**config.mk**
```make
export PLATFORM = asap7
export DESIGN_NAME = writeback_queue
export DESIGN_NICKNAME = d
export VERILOG_FILES = /design/src/rtl/writeback_queue.sv
export SDC_FILE = /design/constraint.sdc
export NUM_CORES = 1
export LEC_CHECK = 0
export ABC_AREA = 1
export BUFFER_PORTS_ARGS = -buffer_cell BUFx2_ASAP7_75t_R
export CELL_PAD_IN_SITES_DETAIL_PLACEMENT = 0
export CELL_PAD_IN_SITES_GLOBAL_PLACEMENT = 1
export CORE_MARGIN = 2
export CORE_UTILIZATION = 48
export CORNER = TC
export CTS_BUF_LIST = BUFx8_ASAP7_75t_R
export CTS_CLUSTER_DIAMETER = 25
export DETAILED_ROUTE_END_ITERATION = 16
export PLACE_DENSITY_LB_ADDON = 0.3
export SYNTH_ARGS = -nofsm -noshare
export SYNTH_HDL_FRONTEND = slang
export SYNTH_SLANG_ARGS = --single-unit
```
**constraint.sdc**
```tcl
# times in ps, capacitances in fF
create_clock -name Clock -period 530 [get_ports Clock]
set_clock_uncertainty 15 [all_clocks]
set_input_delay 106 -clock Clock [delete_from_list [all_inputs] [get_ports Clock]]
set_output_delay 106 -clock Clock [all_outputs]
set_load 5 [all_outputs]
```
**src/rtl/writeback_queue.sv**
```systemverilog
// writeback_queue
//   Small in-order queue of pending register-file writes. A producer offers
//   (address, data) pairs. The queue drains them, oldest first, into the
//   register-file write port whenever that port is free. While entries are
//   pending, two read ports can look up the youngest queued value for a
//   register, so a reader never sees stale register-file contents.
//
// Ports
//   Clock, Reset          single clock; synchronous active-high reset
//   InValid/InAddr/InData producer offer; taken when InValid & InReady
//   InReady               queue not full
//   PortFree              register-file write port available this cycle
//   RegWrite/WriteAddr/   head-entry write to the register file; a pop
//   WriteData             happens on every edge where RegWrite is high
//   ReadAddrN/HitN/       bypass lookup returning the youngest pending
//   HitDataN              entry that matches ReadAddrN (N = 1, 2)
//   Count                 number of pending entries, 0..DEPTH

module writeback_queue #(
    parameter int DEPTH = 4  // power of two, 2..16
) (
    input  logic        Clock,
    input  logic        Reset,
    input  logic        InValid,
    input  logic [4:0]  InAddr,
    input  logic [31:0] InData,
    output logic        InReady,
    input  logic        PortFree,
    output logic        RegWrite,
    output logic [4:0]  WriteAddr,
    output logic [31:0] WriteData,
    input  logic [4:0]  ReadAddr1,
    input  logic [4:0]  ReadAddr2,
    output logic        Hit1,
    output logic [31:0] HitData1,
    output logic        Hit2,
    output logic [31:0] HitData2,
    output logic [4:0]  Count
);

    localparam int PW = $clog2(DEPTH);

    logic [PW-1:0] head;
    logic [PW-1:0] tail;
    logic [4:0]    count;

    logic [4:0]    addr_q [DEPTH];
    logic [31:0]   data_q [DEPTH];

    logic          empty;
    logic          full;
    logic          accept;
    logic          enq;
    logic          pop;

    assign empty   = (count == 5'd0);
    assign full    = (count == 5'(DEPTH));

    // Full means not ready even if the head drains this same cycle. This keeps
    // InReady free of any combinational dependence on PortFree.
    assign InReady = ~full;

    // Writes to register 0 are handshaken but dropped, because that register
    // is hardwired to zero and must never be written or bypassed.
    assign accept  = InValid & InReady & ~Reset;
    assign enq     = accept & (InAddr != 5'd0);

    assign RegWrite  = ~empty & PortFree & ~Reset;
    assign pop       = RegWrite;

    assign WriteAddr = empty ? 5'd0  : addr_q[head];
    assign WriteData = empty ? 32'd0 : data_q[head];
    assign Count     = count;

    // Pointer and occupancy state. The pointers are exactly log2(DEPTH) bits,
    // so they wrap from DEPTH-1 to 0 by natural overflow.
    always_ff @(posedge Clock) begin
        if (Reset) begin
            head  <= '0;
            tail  <= '0;
            count <= 5'd0;
        end else begin
            if (enq) tail <= tail + 1'b1;
            if (pop) head <= head + 1'b1;
            case ({enq, pop})
                2'b10:   count <= count + 5'd1;
                2'b01:   count <= count - 5'd1;
                default: count <= count;
            endcase
        end
    end

    // Entry storage needs no reset. Slots outside the head..count window are
    // never observed.
    always_ff @(posedge Clock) begin
        if (enq) begin
            addr_q[tail] <= InAddr;
            data_q[tail] <= InData;
        end
    end

    // Bypass lookup. Walk the pending window from oldest to youngest, so the
    // last match wins. The head entry takes part even while it is being
    // written this cycle. The offer on InData is not included.
    function automatic logic [32:0] lookup(input logic [4:0] ra);
        logic          hit;
        logic [31:0]   data;
        logic [PW-1:0] idx;
        hit  = 1'b0;
        data = 32'd0;
        for (int i = 0; i < DEPTH; i++) begin
            idx = head + PW'(i);
            if ((5'(i) < count) && (ra != 5'd0) && (addr_q[idx] == ra)) begin
                hit  = 1'b1;
                data = data_q[idx];
            end
        end
        return {hit, data};
    endfunction

    always_comb begin
        {Hit1, HitData1} = lookup(ReadAddr1);
        {Hit2, HitData2} = lookup(ReadAddr2);
    end

endmodule

```
# Word-level counts from Yosys, hierarchy flattened
# Memories as Yosys holds them, arrays and structs flattened. A register that Yosys moved wholly into a read port is not among the register bits.
# Cells that the tools add are included.
op_classes:
  n_mux: 25
  n_reduce_logical: 21
  bitwise: 8
  n_lt_le_gt_ge: 4
  eq_ne: 11
  add_sub_neg: 6
ops:
  columns: ["op", "count"]
  rows:
  - ["$mux 32", 9]
  - ["$eq 5x5->1", 8]
  - ["$logic_and 1x1->1", 16]
  - ["$reduce_bool 5->1", 3]
  - ["$lt 1x5->1 const A", 2]
  - ["$lt 2x5->1 const A", 2]
  - ["$mux 1", 10]
  - ["$pmux 5 s2", 1]
  - ["$mux 2", 4]
  - ["$add 5x1->5 const B", 1]
  - ["$and 1x1->1", 5]
  - ["$eq 5x3->1 const B", 1]
  - ["$logic_not 5->1", 1]
  - ["$mux 5", 1]
  - ["$sub 5x1->5 const B", 1]
  - ["$add 2x1->2 const B", 2]
  - ["$add 2x2->2 const B", 2]
  - ["$not 1->1", 3]
  - ["$eq 2x1->1 const B", 1]
  - ["$eq 2x2->1 const B", 1]
  - ["$reduce_bool 2->1", 1]
word_totals:
  memories: 2
  input_bits: 51
  ram_bits: 148
  ff_bits: 9
memory_table:
  columns: ["memory", "depth", "width", "read_ports", "rd_ports_with_merged_regs", "wr", "line", "text"]
  rows:
  - ["data_q", 4, 32, 4, 1, 1, "48", "logic [31:0] data_q [DEPTH];"]
  - ["addr_q", 4, 5, 4, 1, 1, "47", "logic [4:0] addr_q [DEPTH];"]

# Logic depth before layout (Yosys ltp)
# Gate-level depths: netlist of the first run.
logic_depth:
  depth_word: 7
  mapped_depth: 15

# Least setup slack after synthesis of the first run
# Ideal clock, no wire load.
synth_path:
  path_kind: "input-to-output"
  startpoint: "input ReadAddr1[4]"
  endpoint: "output HitData1[0]"
  required_time_ps: 409.0
  arrival_time_ps: 399.1
  path_buffers: 2
  setup_slack_ps: 9.9
  stages: 12
  path_cell_list: "BUFx2 -> INVx2 -> AND3x1 -> AOI21x1 -> INVx1 -> AOI21x1 -> NAND2x1 -> BUFx2 -> NOR3x1 -> NOR2x1 -> OAI21x1 -> NAND2x1"
synth_via:
  elab_chain_cells: 7
synth_rtl:
  columns: ["element", "line", "text"]
  rows:
  - ["start: declaration", "32", "input logic [4:0] ReadAddr1,"]
  - ["$reduce_bool 5->1", "113", "if ((5'(i) < count) && (ra != 5'd0) && (addr_q[idx] == ra)) begin"]
  - ["$logic_and 1x1->1 (2 in series)", "113", null]
  - ["$mux 32 (3 in series)", "113", null]
  - ["$mux 32 (*)", "113", null]
  - ["end: declaration", "35", "output logic [31:0] HitData1,"]
# Every way passes the cells marked *; elsewhere a longest branch is shown, timed or not.

# Worst setup path in the final report of the first run
layout_path:
  startpoint: "register head[0]"
  endpoint: "output HitData2[17]"
layout_via:
  elab_chain_cells: 7
layout_rtl:
  columns: ["element", "line", "text"]
  rows:
  - ["start: declaration", "43", "logic [PW-1:0] head;"]
  - ["start signal: assignment", "84", "if (pop) head <= head + 1'b1;"]
  - ["$add 2x1->2", "112", "idx = head + PW'(i);"]
  - ["$mem_v2 4x5", null, null]
  - ["$eq 5x5->1", "113", null]
  - ["$logic_and 1x1->1", "113", null]
  - ["$mux 32 (2 in series)", "113", null]
  - ["$mux 32 (*)", "113", null]
  - ["end: declaration", "37", "output logic [31:0] HitData2,"]
# Marks and branches as above.

==> results.yml, run 1 <==
logic_synthesis:
  syn-num-nets: 2306
  ys_types: 32
  ys_seq_area_share_pct: 18.8
  avgSynthCellArea_um2: 0.110
  synth_warnings: 1
  syn_inst: 2255
  synthesis.area_um2: 247
  ys_ff_latch: 159
sta:
  hold_viol_final: 0
  layout_setup_ws_ps: -81.4
  timing.fmax_mhz: 1640
  final_max_slew_viol_count: 0
  slew_headroom_pct: 49.6
  fin_tns_setup_ps: -4470
  final.period_utilization_pct: 115
  fin_crit_ps: 611
  grt_setup_unrepaired: "true"
  setup_viol: 66
  tightest_slew_ps: 161
clock_network:
  ctsHoldBuffers: 0
  htree_levels: 4
  path_clk_slew_ps: 19
  cts_num_sinks: 159
  cts_buffers: 17
  clockBufferDepth: 2
  clockRootBuffer: "BUFx8"
  clkLatencyLatePin_ps: 76
  cts_tree: "built"
routing:
  route.layer.m2.wl_um: 2590
  drt_wl_total_um: 7090
  top_layer_used: "M5"
  via_per_inst: 7.88
  wl_m3_um: 3460
  first_iter_violations: 305
  drcViolationCount: 0
  via_count: 20500
  wl_per_cell_um: 2.73
  m4WireLength_um: 781
  ant_nets: 0
  dr.pass1.iters: 4
pwr:
  p_leak_nw: 287
  powerDensity_mw_per_mm2: 8610
  ir_drop_mv: 3.16
  total_power_mw: 2.43
status:
  run_status: "finished, violations left"
  failed_checks: "setup timing"
global_routing:
  grt_pass1_vias: 18100
  grt_max_degree: 93
  grt_pass1_wl_um: 10300
  grt_use_total_pct: 11.5
  overflow: 0
floorplanning:
  initial_core_util_pct: 48.8
  fp.dieArea_um2: 713
  core_um2: 507
  ios: 161
  dieWidth_um: 26.7
  die_y_um: 26.7
  row_count: 83
final_layout:
  nNetsFinal: 2469
  final_common_cell: "NAND2x1"
  antenna_cells: 0
  fillers: 2785
  layout-drive-gt1-share_pct: 30.6
  most-common-layout-cells: "NAND2x1, AO21x1, NOR2x1"
  area_growth_pct: 14.1
worst_setup_path:
  reg2reg_from: "Count[1]"
  crit_start: "head[0]"
  crit_type: "flop to primary output"
  cp-end-kind: "primary output"
  reg2reg_depth: 9
  endpoint: "HitData2[17]"
  critical_path.max_fanout: 25
  cp-start-kind: "flop"
  cp.required_ps: 409
  arrival_ps: 490
  r2r_slack_ps: 107
  timing.rr.end: "Count[0]"
placed_design:
  dp_slack_ps: -3.76
  gp_congestion: 0.579
  io_buffers: 160
  dp_hpwl_um: 4930
run:
  cap_violations: 0
hold_path:
  hp-class: "input pin to flop"
## final cells by class
cell class                 count  area, µm²  area share, %
multi-input combinational   1802        184           65.2
sequential                   159       46.5           16.5
timing repair buffer         336       37.2           13.2
tap                          166       4.84           1.72
inverter                     102       4.81           1.71
clock buffer                  19       3.32           1.18
clock inverter                13       1.52          0.538
## power breakdown
| part | switching, mW | internal (mW) | total, mW |
|---|---|---|---|
| registers | 0.0978 | 0.476 | 0.574 |
| clock network | 0.159 | 0.135 | 0.294 |
| logic | 0.894 | 0.666 | 1.56 |
## Yosys cell counts (all sizes together)
cell | instances | area [µm²]
NAND2 | 399 | 35.1
AO21 | 322 | 28.2
NOR2 | 266 | 23.4
OAI21 | 196 | 22.9
BUF | 192 | 15.4
AND2 | 181 | 15.8
DFFHQN | 159 | 46.4
OA21 | 113 | 11.5
INV | 102 | 4.58
NAND3 | 72 | 11.8
NOR3 | 70 | 11.2
AOI21 | 68 | 7.93
AND3 | 48 | 4.20
AO32 | 30 | 3.50
XOR2 | 21 | 3.37
OR3 | 6 | 0.525
AOI211 | 2 | 0.350
OA22 | 2 | 0.292
OA211 | 1 | 0.117
OAI22 | 1 | 0.146
OR2 | 1 | 0.0875
OR4 | 1 | 0.102
OR5 | 1 | 0.117
XNOR2 | 1 | 0.160
## flip-flops by register name, indices dropped and copies added, names as in the netlist, named ones only
signal / flops
data_q: 128
Count: 5
tail: 2
addr_q: 20
head: 2
## critical path, cell delays in order, from the launching register on
cell and delay, ps:
DFFHQNx3 76, BUFx3 25, XOR2x2 43, BUFx6f 27, NAND2x1 11, NAND2x1 17
XOR2x2 31, NAND3x1 22, NOR2x2 25, BUFx12f 27, BUFx12f 34, NAND2x1 12
NAND2x1 11, BUFx2 28
## logic make-up (layout without fill, tap and decap cells)
| logic type | count (synthesis) | in the layout | synth area share (%) |
|---|---|---|---|
| AND/OR/NAND/NOR | 1045 | 1045 | 41.4 |
| AO/OA/AOI/OAI | 735 | 735 | 30.3 |
| buffers and inverters | 294 | 470 | 8.09 |
| flip-flops | 159 | 159 | 18.8 |
| XOR/XNOR | 22 | 22 | 1.43 |
## layer usage
metal  up-vias  track usage [%]
M1        7795                -
M2       11200             25.9
M3        1271             23.7
M4         174             3.48
M5           0             2.86
M6           0                0
M7           -                0
## through the flow
step                std cells  area, µm²  hold WS, ps  utilization (%)
CTS                      2568        273         30.0             53.8
finish                   2597        282         32.1             55.6
global route             2597        282         26.6             55.6
floorplan                2255        247         55.0                -
detailed placement       2519        263         57.3             51.8
global placement         2519        263         57.5             51.8
## repair_timing
action | 4_1_cts | 5_1_grt
setup endpoints to repair | 76 | 81
pin swaps | 5 | 20
gates resized for setup | 90 | 125
gates cloned | 6 | 10
setup buffers | 11 | 19
## how the worst min path moves through the flow
| stage | start | slack (ps) | cells past startpoint | to |
|---|---|---|---|---|
| 2_1_floorplan | Count[0] | 55 | 1 | Count[0] |
| 3_3_place_gp | data_q[3][24] | 58 | 2 | data_q[3][24] |
| 3_5_place_dp | data_q[3][18] | 57 | 2 | data_q[3][18] |
| 4_1_cts | Reset | 30 | 2 | Count[2] |
| 5_1_grt | Reset | 27 | 2 | Count[2] |
| 6_report | Reset | 32 | 2 | Count[2] |
(Power assumes the default switching activity.)
==> inputs of run 2 (changes only) <==
CORE_MARGIN = 0.5   (was 2)
==> run 2 against run 1 <==
  * The flow still finishes with violations (setup timing)
  * Core utilization is essentially flat
  * Sequential share of layout area about the same
  * Via count barely moved
  * Critical path depth down 2
  * First-iteration DRC count shrank 3.6%
  * Largest cell class unchanged
==> results.yml, run 2 (synthesized netlist as in run 1, its figures left out) <==
status:
  run_status: "finished, violations left"
  failed_checks: "setup timing"
worst_setup_path:
  cp.required_ps: 409
  cp-end-kind: "primary output"
  reg2reg_depth: 9
  r2r_slack_ps: 110
  reg2reg_from: "Count[2]"
  arrival_ps: 511
  timing.rr.end: "Count[4]"
  critical_path.max_fanout: 56
  crit_type: "flop to primary output"
  cp-start-kind: "flop"
final_layout:
  area_growth_pct: 14.2
  nNetsFinal: 2457
  largest_register_ffs: 128
  regMostFlops: "data_q"
  stdcell_count: 2585
  layout-drive-gt1-share_pct: 31.5
  most-common-layout-cells: "NAND2x1, AO21x1, NOR2x1"
  final_common_cell: "NAND2x1"
  antenna_cells: 0
pwr:
  p_leak_nw: 287
  powerDensity_mw_per_mm2: 8580
  ir_drop_mv: 3.39
placed_design:
  dp_slack_ps: -6.75
  gp_congestion: 0.580
  dp_hpwl_um: 4750
  io_buffers: 160
  placed_cells: 2498
global_routing:
  grt_use_total_pct: 14.7
  grt_max_degree: 106
  grt_pass1_wl_um: 10300
  grt_pass1_vias: 18500
  overflow: 0
routing:
  wl_m3_um: 3590
  wl_per_cell_um: 2.71
  drcViolationCount: 0
  first_iter_violations: 294
  drt_wl_total_um: 6990
  dr.pass1.iters: 6
  via_per_inst: 7.92
  top_layer_used: "M5"
  route.layer.m2.wl_um: 2520
  ant_nets: 0
  m4WireLength_um: 683
  via_count: 20500
sta:
  final_max_slew_viol_count: 0
  setup_viol: 86
  timing.fmax_mhz: 1580
  hold_viol_final: 0
  layout_setup_ws_ps: -102
  tightest_slew_ps: 255
  final.period_utilization_pct: 119
  fin_crit_ps: 632
  slew_headroom_pct: 20.3
  grt_setup_unrepaired: "true"
hold_path:
  hold_depth: 2
  hold_path_startpoint: "Reset"
  hp-class: "input pin to flop"
  min_to: "Count[2]"
clock_network:
  path_clk_slew_ps: 18
  cts_num_sinks: 159
  clockRootBuffer: "BUFx8"
  clkLatencyLatePin_ps: 67
  ctsHoldBuffers: 0
  htree_levels: 4
  clockBufferDepth: 2
  cts_tree: "built"
  cts_buffers: 17
floorplanning:
  initial_core_util_pct: 48.8
  fp.dieArea_um2: 561
  dieWidth_um: 23.7
  row_count: 83
  die_y_um: 23.7
  ios: 161
  core_um2: 507
run:
  cap_violations: 0
-- run 2: final cells by class --
cell class / count / area, µm²
Tap cell: 166 / 4.84
Inverter: 102 / 4.72
Multi-Input combinational cell: 1802 / 186
Timing Repair Buffer: 323 / 35.7
Clock inverter: 13 / 1.28
Timing Repair inverter: 1 / 0.0875
Fill cell: 2772 / 225
Clock buffer: 19 / 3.32
Sequential cell: 159 / 46.5
-- run 2: through the flow --
stage	TNS, ps	hold WS, ps	util, %	cell area, µm²	power, mW
floorplan	0	55.0	-	247	1.80
global placement	-25.5	57.4	51.7	262	2.02
detailed placement	-94.9	57.5	51.7	262	2.03
CTS	-3378	37.7	54.1	274	2.35
global route	-6242	35.4	55.7	282	2.49
finish	-6229	40.0	55.7	282	2.42
-- run 2: worst max-delay path by stage --
stage / from / end / slack, ps / cells after the start
global placement: flop / HitData1[31] / -5 / 12
CTS: head[0] / HitData1[5] / -58 / 13
floorplan: ReadAddr1[4] / HitData1[0] / 10 / 12
detailed placement: flop / HitData1[14] / -7 / 12
finish: flop / HitData2[28] / -102 / 11
global route: flop / HitData1[28] / -102 / 11
-- run 2: repair_timing --
item	CTS	global route
endpoints found under the setup margin	66	73
gates resized for setup	114	129
setup buffers	21	21
gates cloned	9	5
pin swaps	20	62
-- run 2: power breakdown --
part	leakage [nW]	switching, mW	internal, mW
combinational	245	0.892	0.676
sequential	36.0	0.0980	0.476
clock	5.75	0.147	0.132
total	287	1.14	1.28
-- run 2: worst max-delay path, cell delays in order (launching register included) --
cell and delay, ps:
DFFHQNx3 83, BUFx12f 28, BUFx3 24, BUFx16f 25, BUFx12f 50, OA21x2 25
AO32x2 46, NAND3x2 22, NOR2x1 15, OAI21x1 15, NAND2x1 14, BUFx3 26
-- run 2: per-layer routing --
| layer | up-vias | GRT usage, % |
|---|---|---|
| M7 | - | 0 |
| M6 | 0 | 0 |
| M5 | 0 | 3.13 |
| M4 | 180 | 3.11 |
| M3 | 1239 | 31.8 |
| M2 | 11300 | 33.1 |
| M1 | 7773 | - |
==> inputs of run 3 (changes only) <==
SETUP_SLACK_MARGIN = 5.0   (was default)
==> run 3 against run 2 <==
  * The run still ends with setup timing unresolved
  * Hold slack better by 0.43 ps
  * Setup slack better by 18 ps
  * First-iteration DRC count shrank 9.9%
  * Register-to-register slack barely moved
==> results.yml, run 3 (synthesized netlist as in run 1, its figures left out) <==
global_routing:
  grt_pass1_wl_um: 10300
  use_m4_pct: 3.11
  use_m3_pct: 31.8
  grtUsagem2_pct: 33.1
  grt_busiest_layer: "M2"
  overflow: 0
  grt_use_total_pct: 14.7
  grt_pass1_vias: 18500
  grt_max_degree: 106
final_layout:
  layout-drive-gt1-share_pct: 31.5
  largest_register_ffs: 128
  final_cell_area_um2: 282
  fin_util_pct: 55.6
  area_growth_pct: 14.0
  fillers: 2782
  antenna_cells: 0
  regMostFlops: "data_q"
  stdcell_count: 2585
  register_area_um2: 46.5
  nNetsFinal: 2457
  final_common_cell: "NAND2x1"
  most-common-layout-cells: "NAND2x1, AO21x1, NOR2x1"
  multi_input_area_um2: 186
worst_setup_path:
  slowest_delay_ps: 79
  crit_type: "flop to primary output"
  path_cells: "BUFx6f -> BUFx3 -> BUFx16f -> AND2x4 -> AO21x1 -> AND2x2 -> AO21x1 -> OAI21x1 -> OAI21x1 -> NAND2x1 -> BUFx3"
  critical_path.max_fanout: 105
  cp-start-kind: "flop"
  cp-end-kind: "primary output"
  arrival_ps: 493
  crit_buf_inv: 4
  cp_slowest_cell: "DFFHQNx3"
  critical_path.top_delay_family: "buffers and inverters"
  cp.required_ps: 409
routing:
  via_count: 20600
  m4WireLength_um: 698
  ant_nets: 0
  route.layer.m2.wl_um: 2510
  dr.pass1.iters: 4
  wl_m3_um: 3580
  drcViolationCount: 0
  drt_wl_total_um: 6990
  first_iter_violations: 265
  via_per_inst: 7.97
  wl_per_cell_um: 2.70
clock_network:
  cts_buffers: 17
  clkLatencyLatePin_ps: 66
  cts_num_sinks: 159
  cts_tree: "built"
  clockBufferDepth: 2
  htree_levels: 4
  clockRootBuffer: "BUFx8"
  path_clk_slew_ps: 18
  ctsHoldBuffers: 0
pwr:
  ir_drop_mv: 3.37
  switching_share_pct: 47.0
  p_leak_nw: 286
  clkPwrFrac_pct: 11.5
  p_switching_mw: 1.13
  powerDensity_mw_per_mm2: 8570
  total_power_mw: 2.41
  combPwrFrac_pct: 64.7
  internal_power_mw: 1.28
  power_frac_seq_pct: 23.8
sta:
  slew_headroom_pct: 18.0
  setup_viol: 66
  timing.fmax_mhz: 1630
  fin_tns_setup_ps: -4453
  layout_setup_ws_ps: -83.9
  fin_crit_ps: 614
  hold_viol_final: 0
  tightest_slew_ps: 262
  grt_setup_unrepaired: "true"
  hold_ws_ps: 40.4
  final_max_slew_viol_count: 0
  final.period_utilization_pct: 116
placed_design:
  placed_cells: 2498
  dp_slack_ps: -6.75
  io_buffers: 160
  placed_cell_area_um2: 262
  dp_hpwl_um: 4750
  gp_congestion: 0.580
floorplanning:
  die_y_um: 23.7
  fp.dieArea_um2: 561
  row_count: 83
  core_um2: 507
  ios: 161
  initial_core_util_pct: 48.8
  dieWidth_um: 23.7
status:
  failed_checks: "setup timing"
  run_status: "finished, violations left"
hold_path:
  hp-class: "input pin to flop"
run:
  cap_violations: 0
==> run 3: changes by cell type in the layout (fill, tap and decap cells not counted), moves of 2 or more <==
cell,previous run,this run
BUFx2,88,90
NAND3x2,14,12
BUFx6f,34,31
NAND3x1,58,60
==> run 3: what timing repair did <==
item | in CTS | in global routing
resized for setup | 116 | 118
endpoints found under the setup margin | 67 | 76
pin swaps | 21 | 60
hold endpoints to repair | 0 | 0
cloned | 9 | 4
setup buffers | 21 | 22
==> run 3: final timing paths <==
path / startpoint / end / slack [ps] / depth (start not counted)
worst min register to register: data_q[3][4] / data_q[3][4] / 58 / 2
worst max-delay path: head[0] / HitData2[17] / -84 / 11
worst min-delay path: Reset / Count[2] / 40 / 2
worst max register to register: Count[2] / Count[4] / 110 / 9
==> run 3: layout make-up <==
class	count	area share, %
Multi-Input combinational cell	1802	65.9
Sequential cell	159	16.5
Timing Repair inverter	1	0.0310
Timing Repair Buffer	323	12.5
Tap cell	166	1.72
Clock inverter	13	0.455
Clock buffer	19	1.18
Inverter	102	1.68
==> run 3: per-layer routing <==
layer,vias to the layer above,part of all wire [%]
M1,7775,-
M2,11300,36
M3,1322,51
M4,189,10
M5,4,2.8
M6,2,0.014
M7,-,0
==> run 3: power by group through the flow <==
stage | Combinational, mW | Clock (mW) | Sequential [mW]
after floorplan | 1.24 | 0 | 0.567
after global placement | 1.43 | 0 | 0.585
after detailed placement | 1.44 | 0 | 0.585
after CTS | 1.50 | 0.279 | 0.573
after global routing | 1.62 | 0.291 | 0.580
final | 1.56 | 0.279 | 0.574
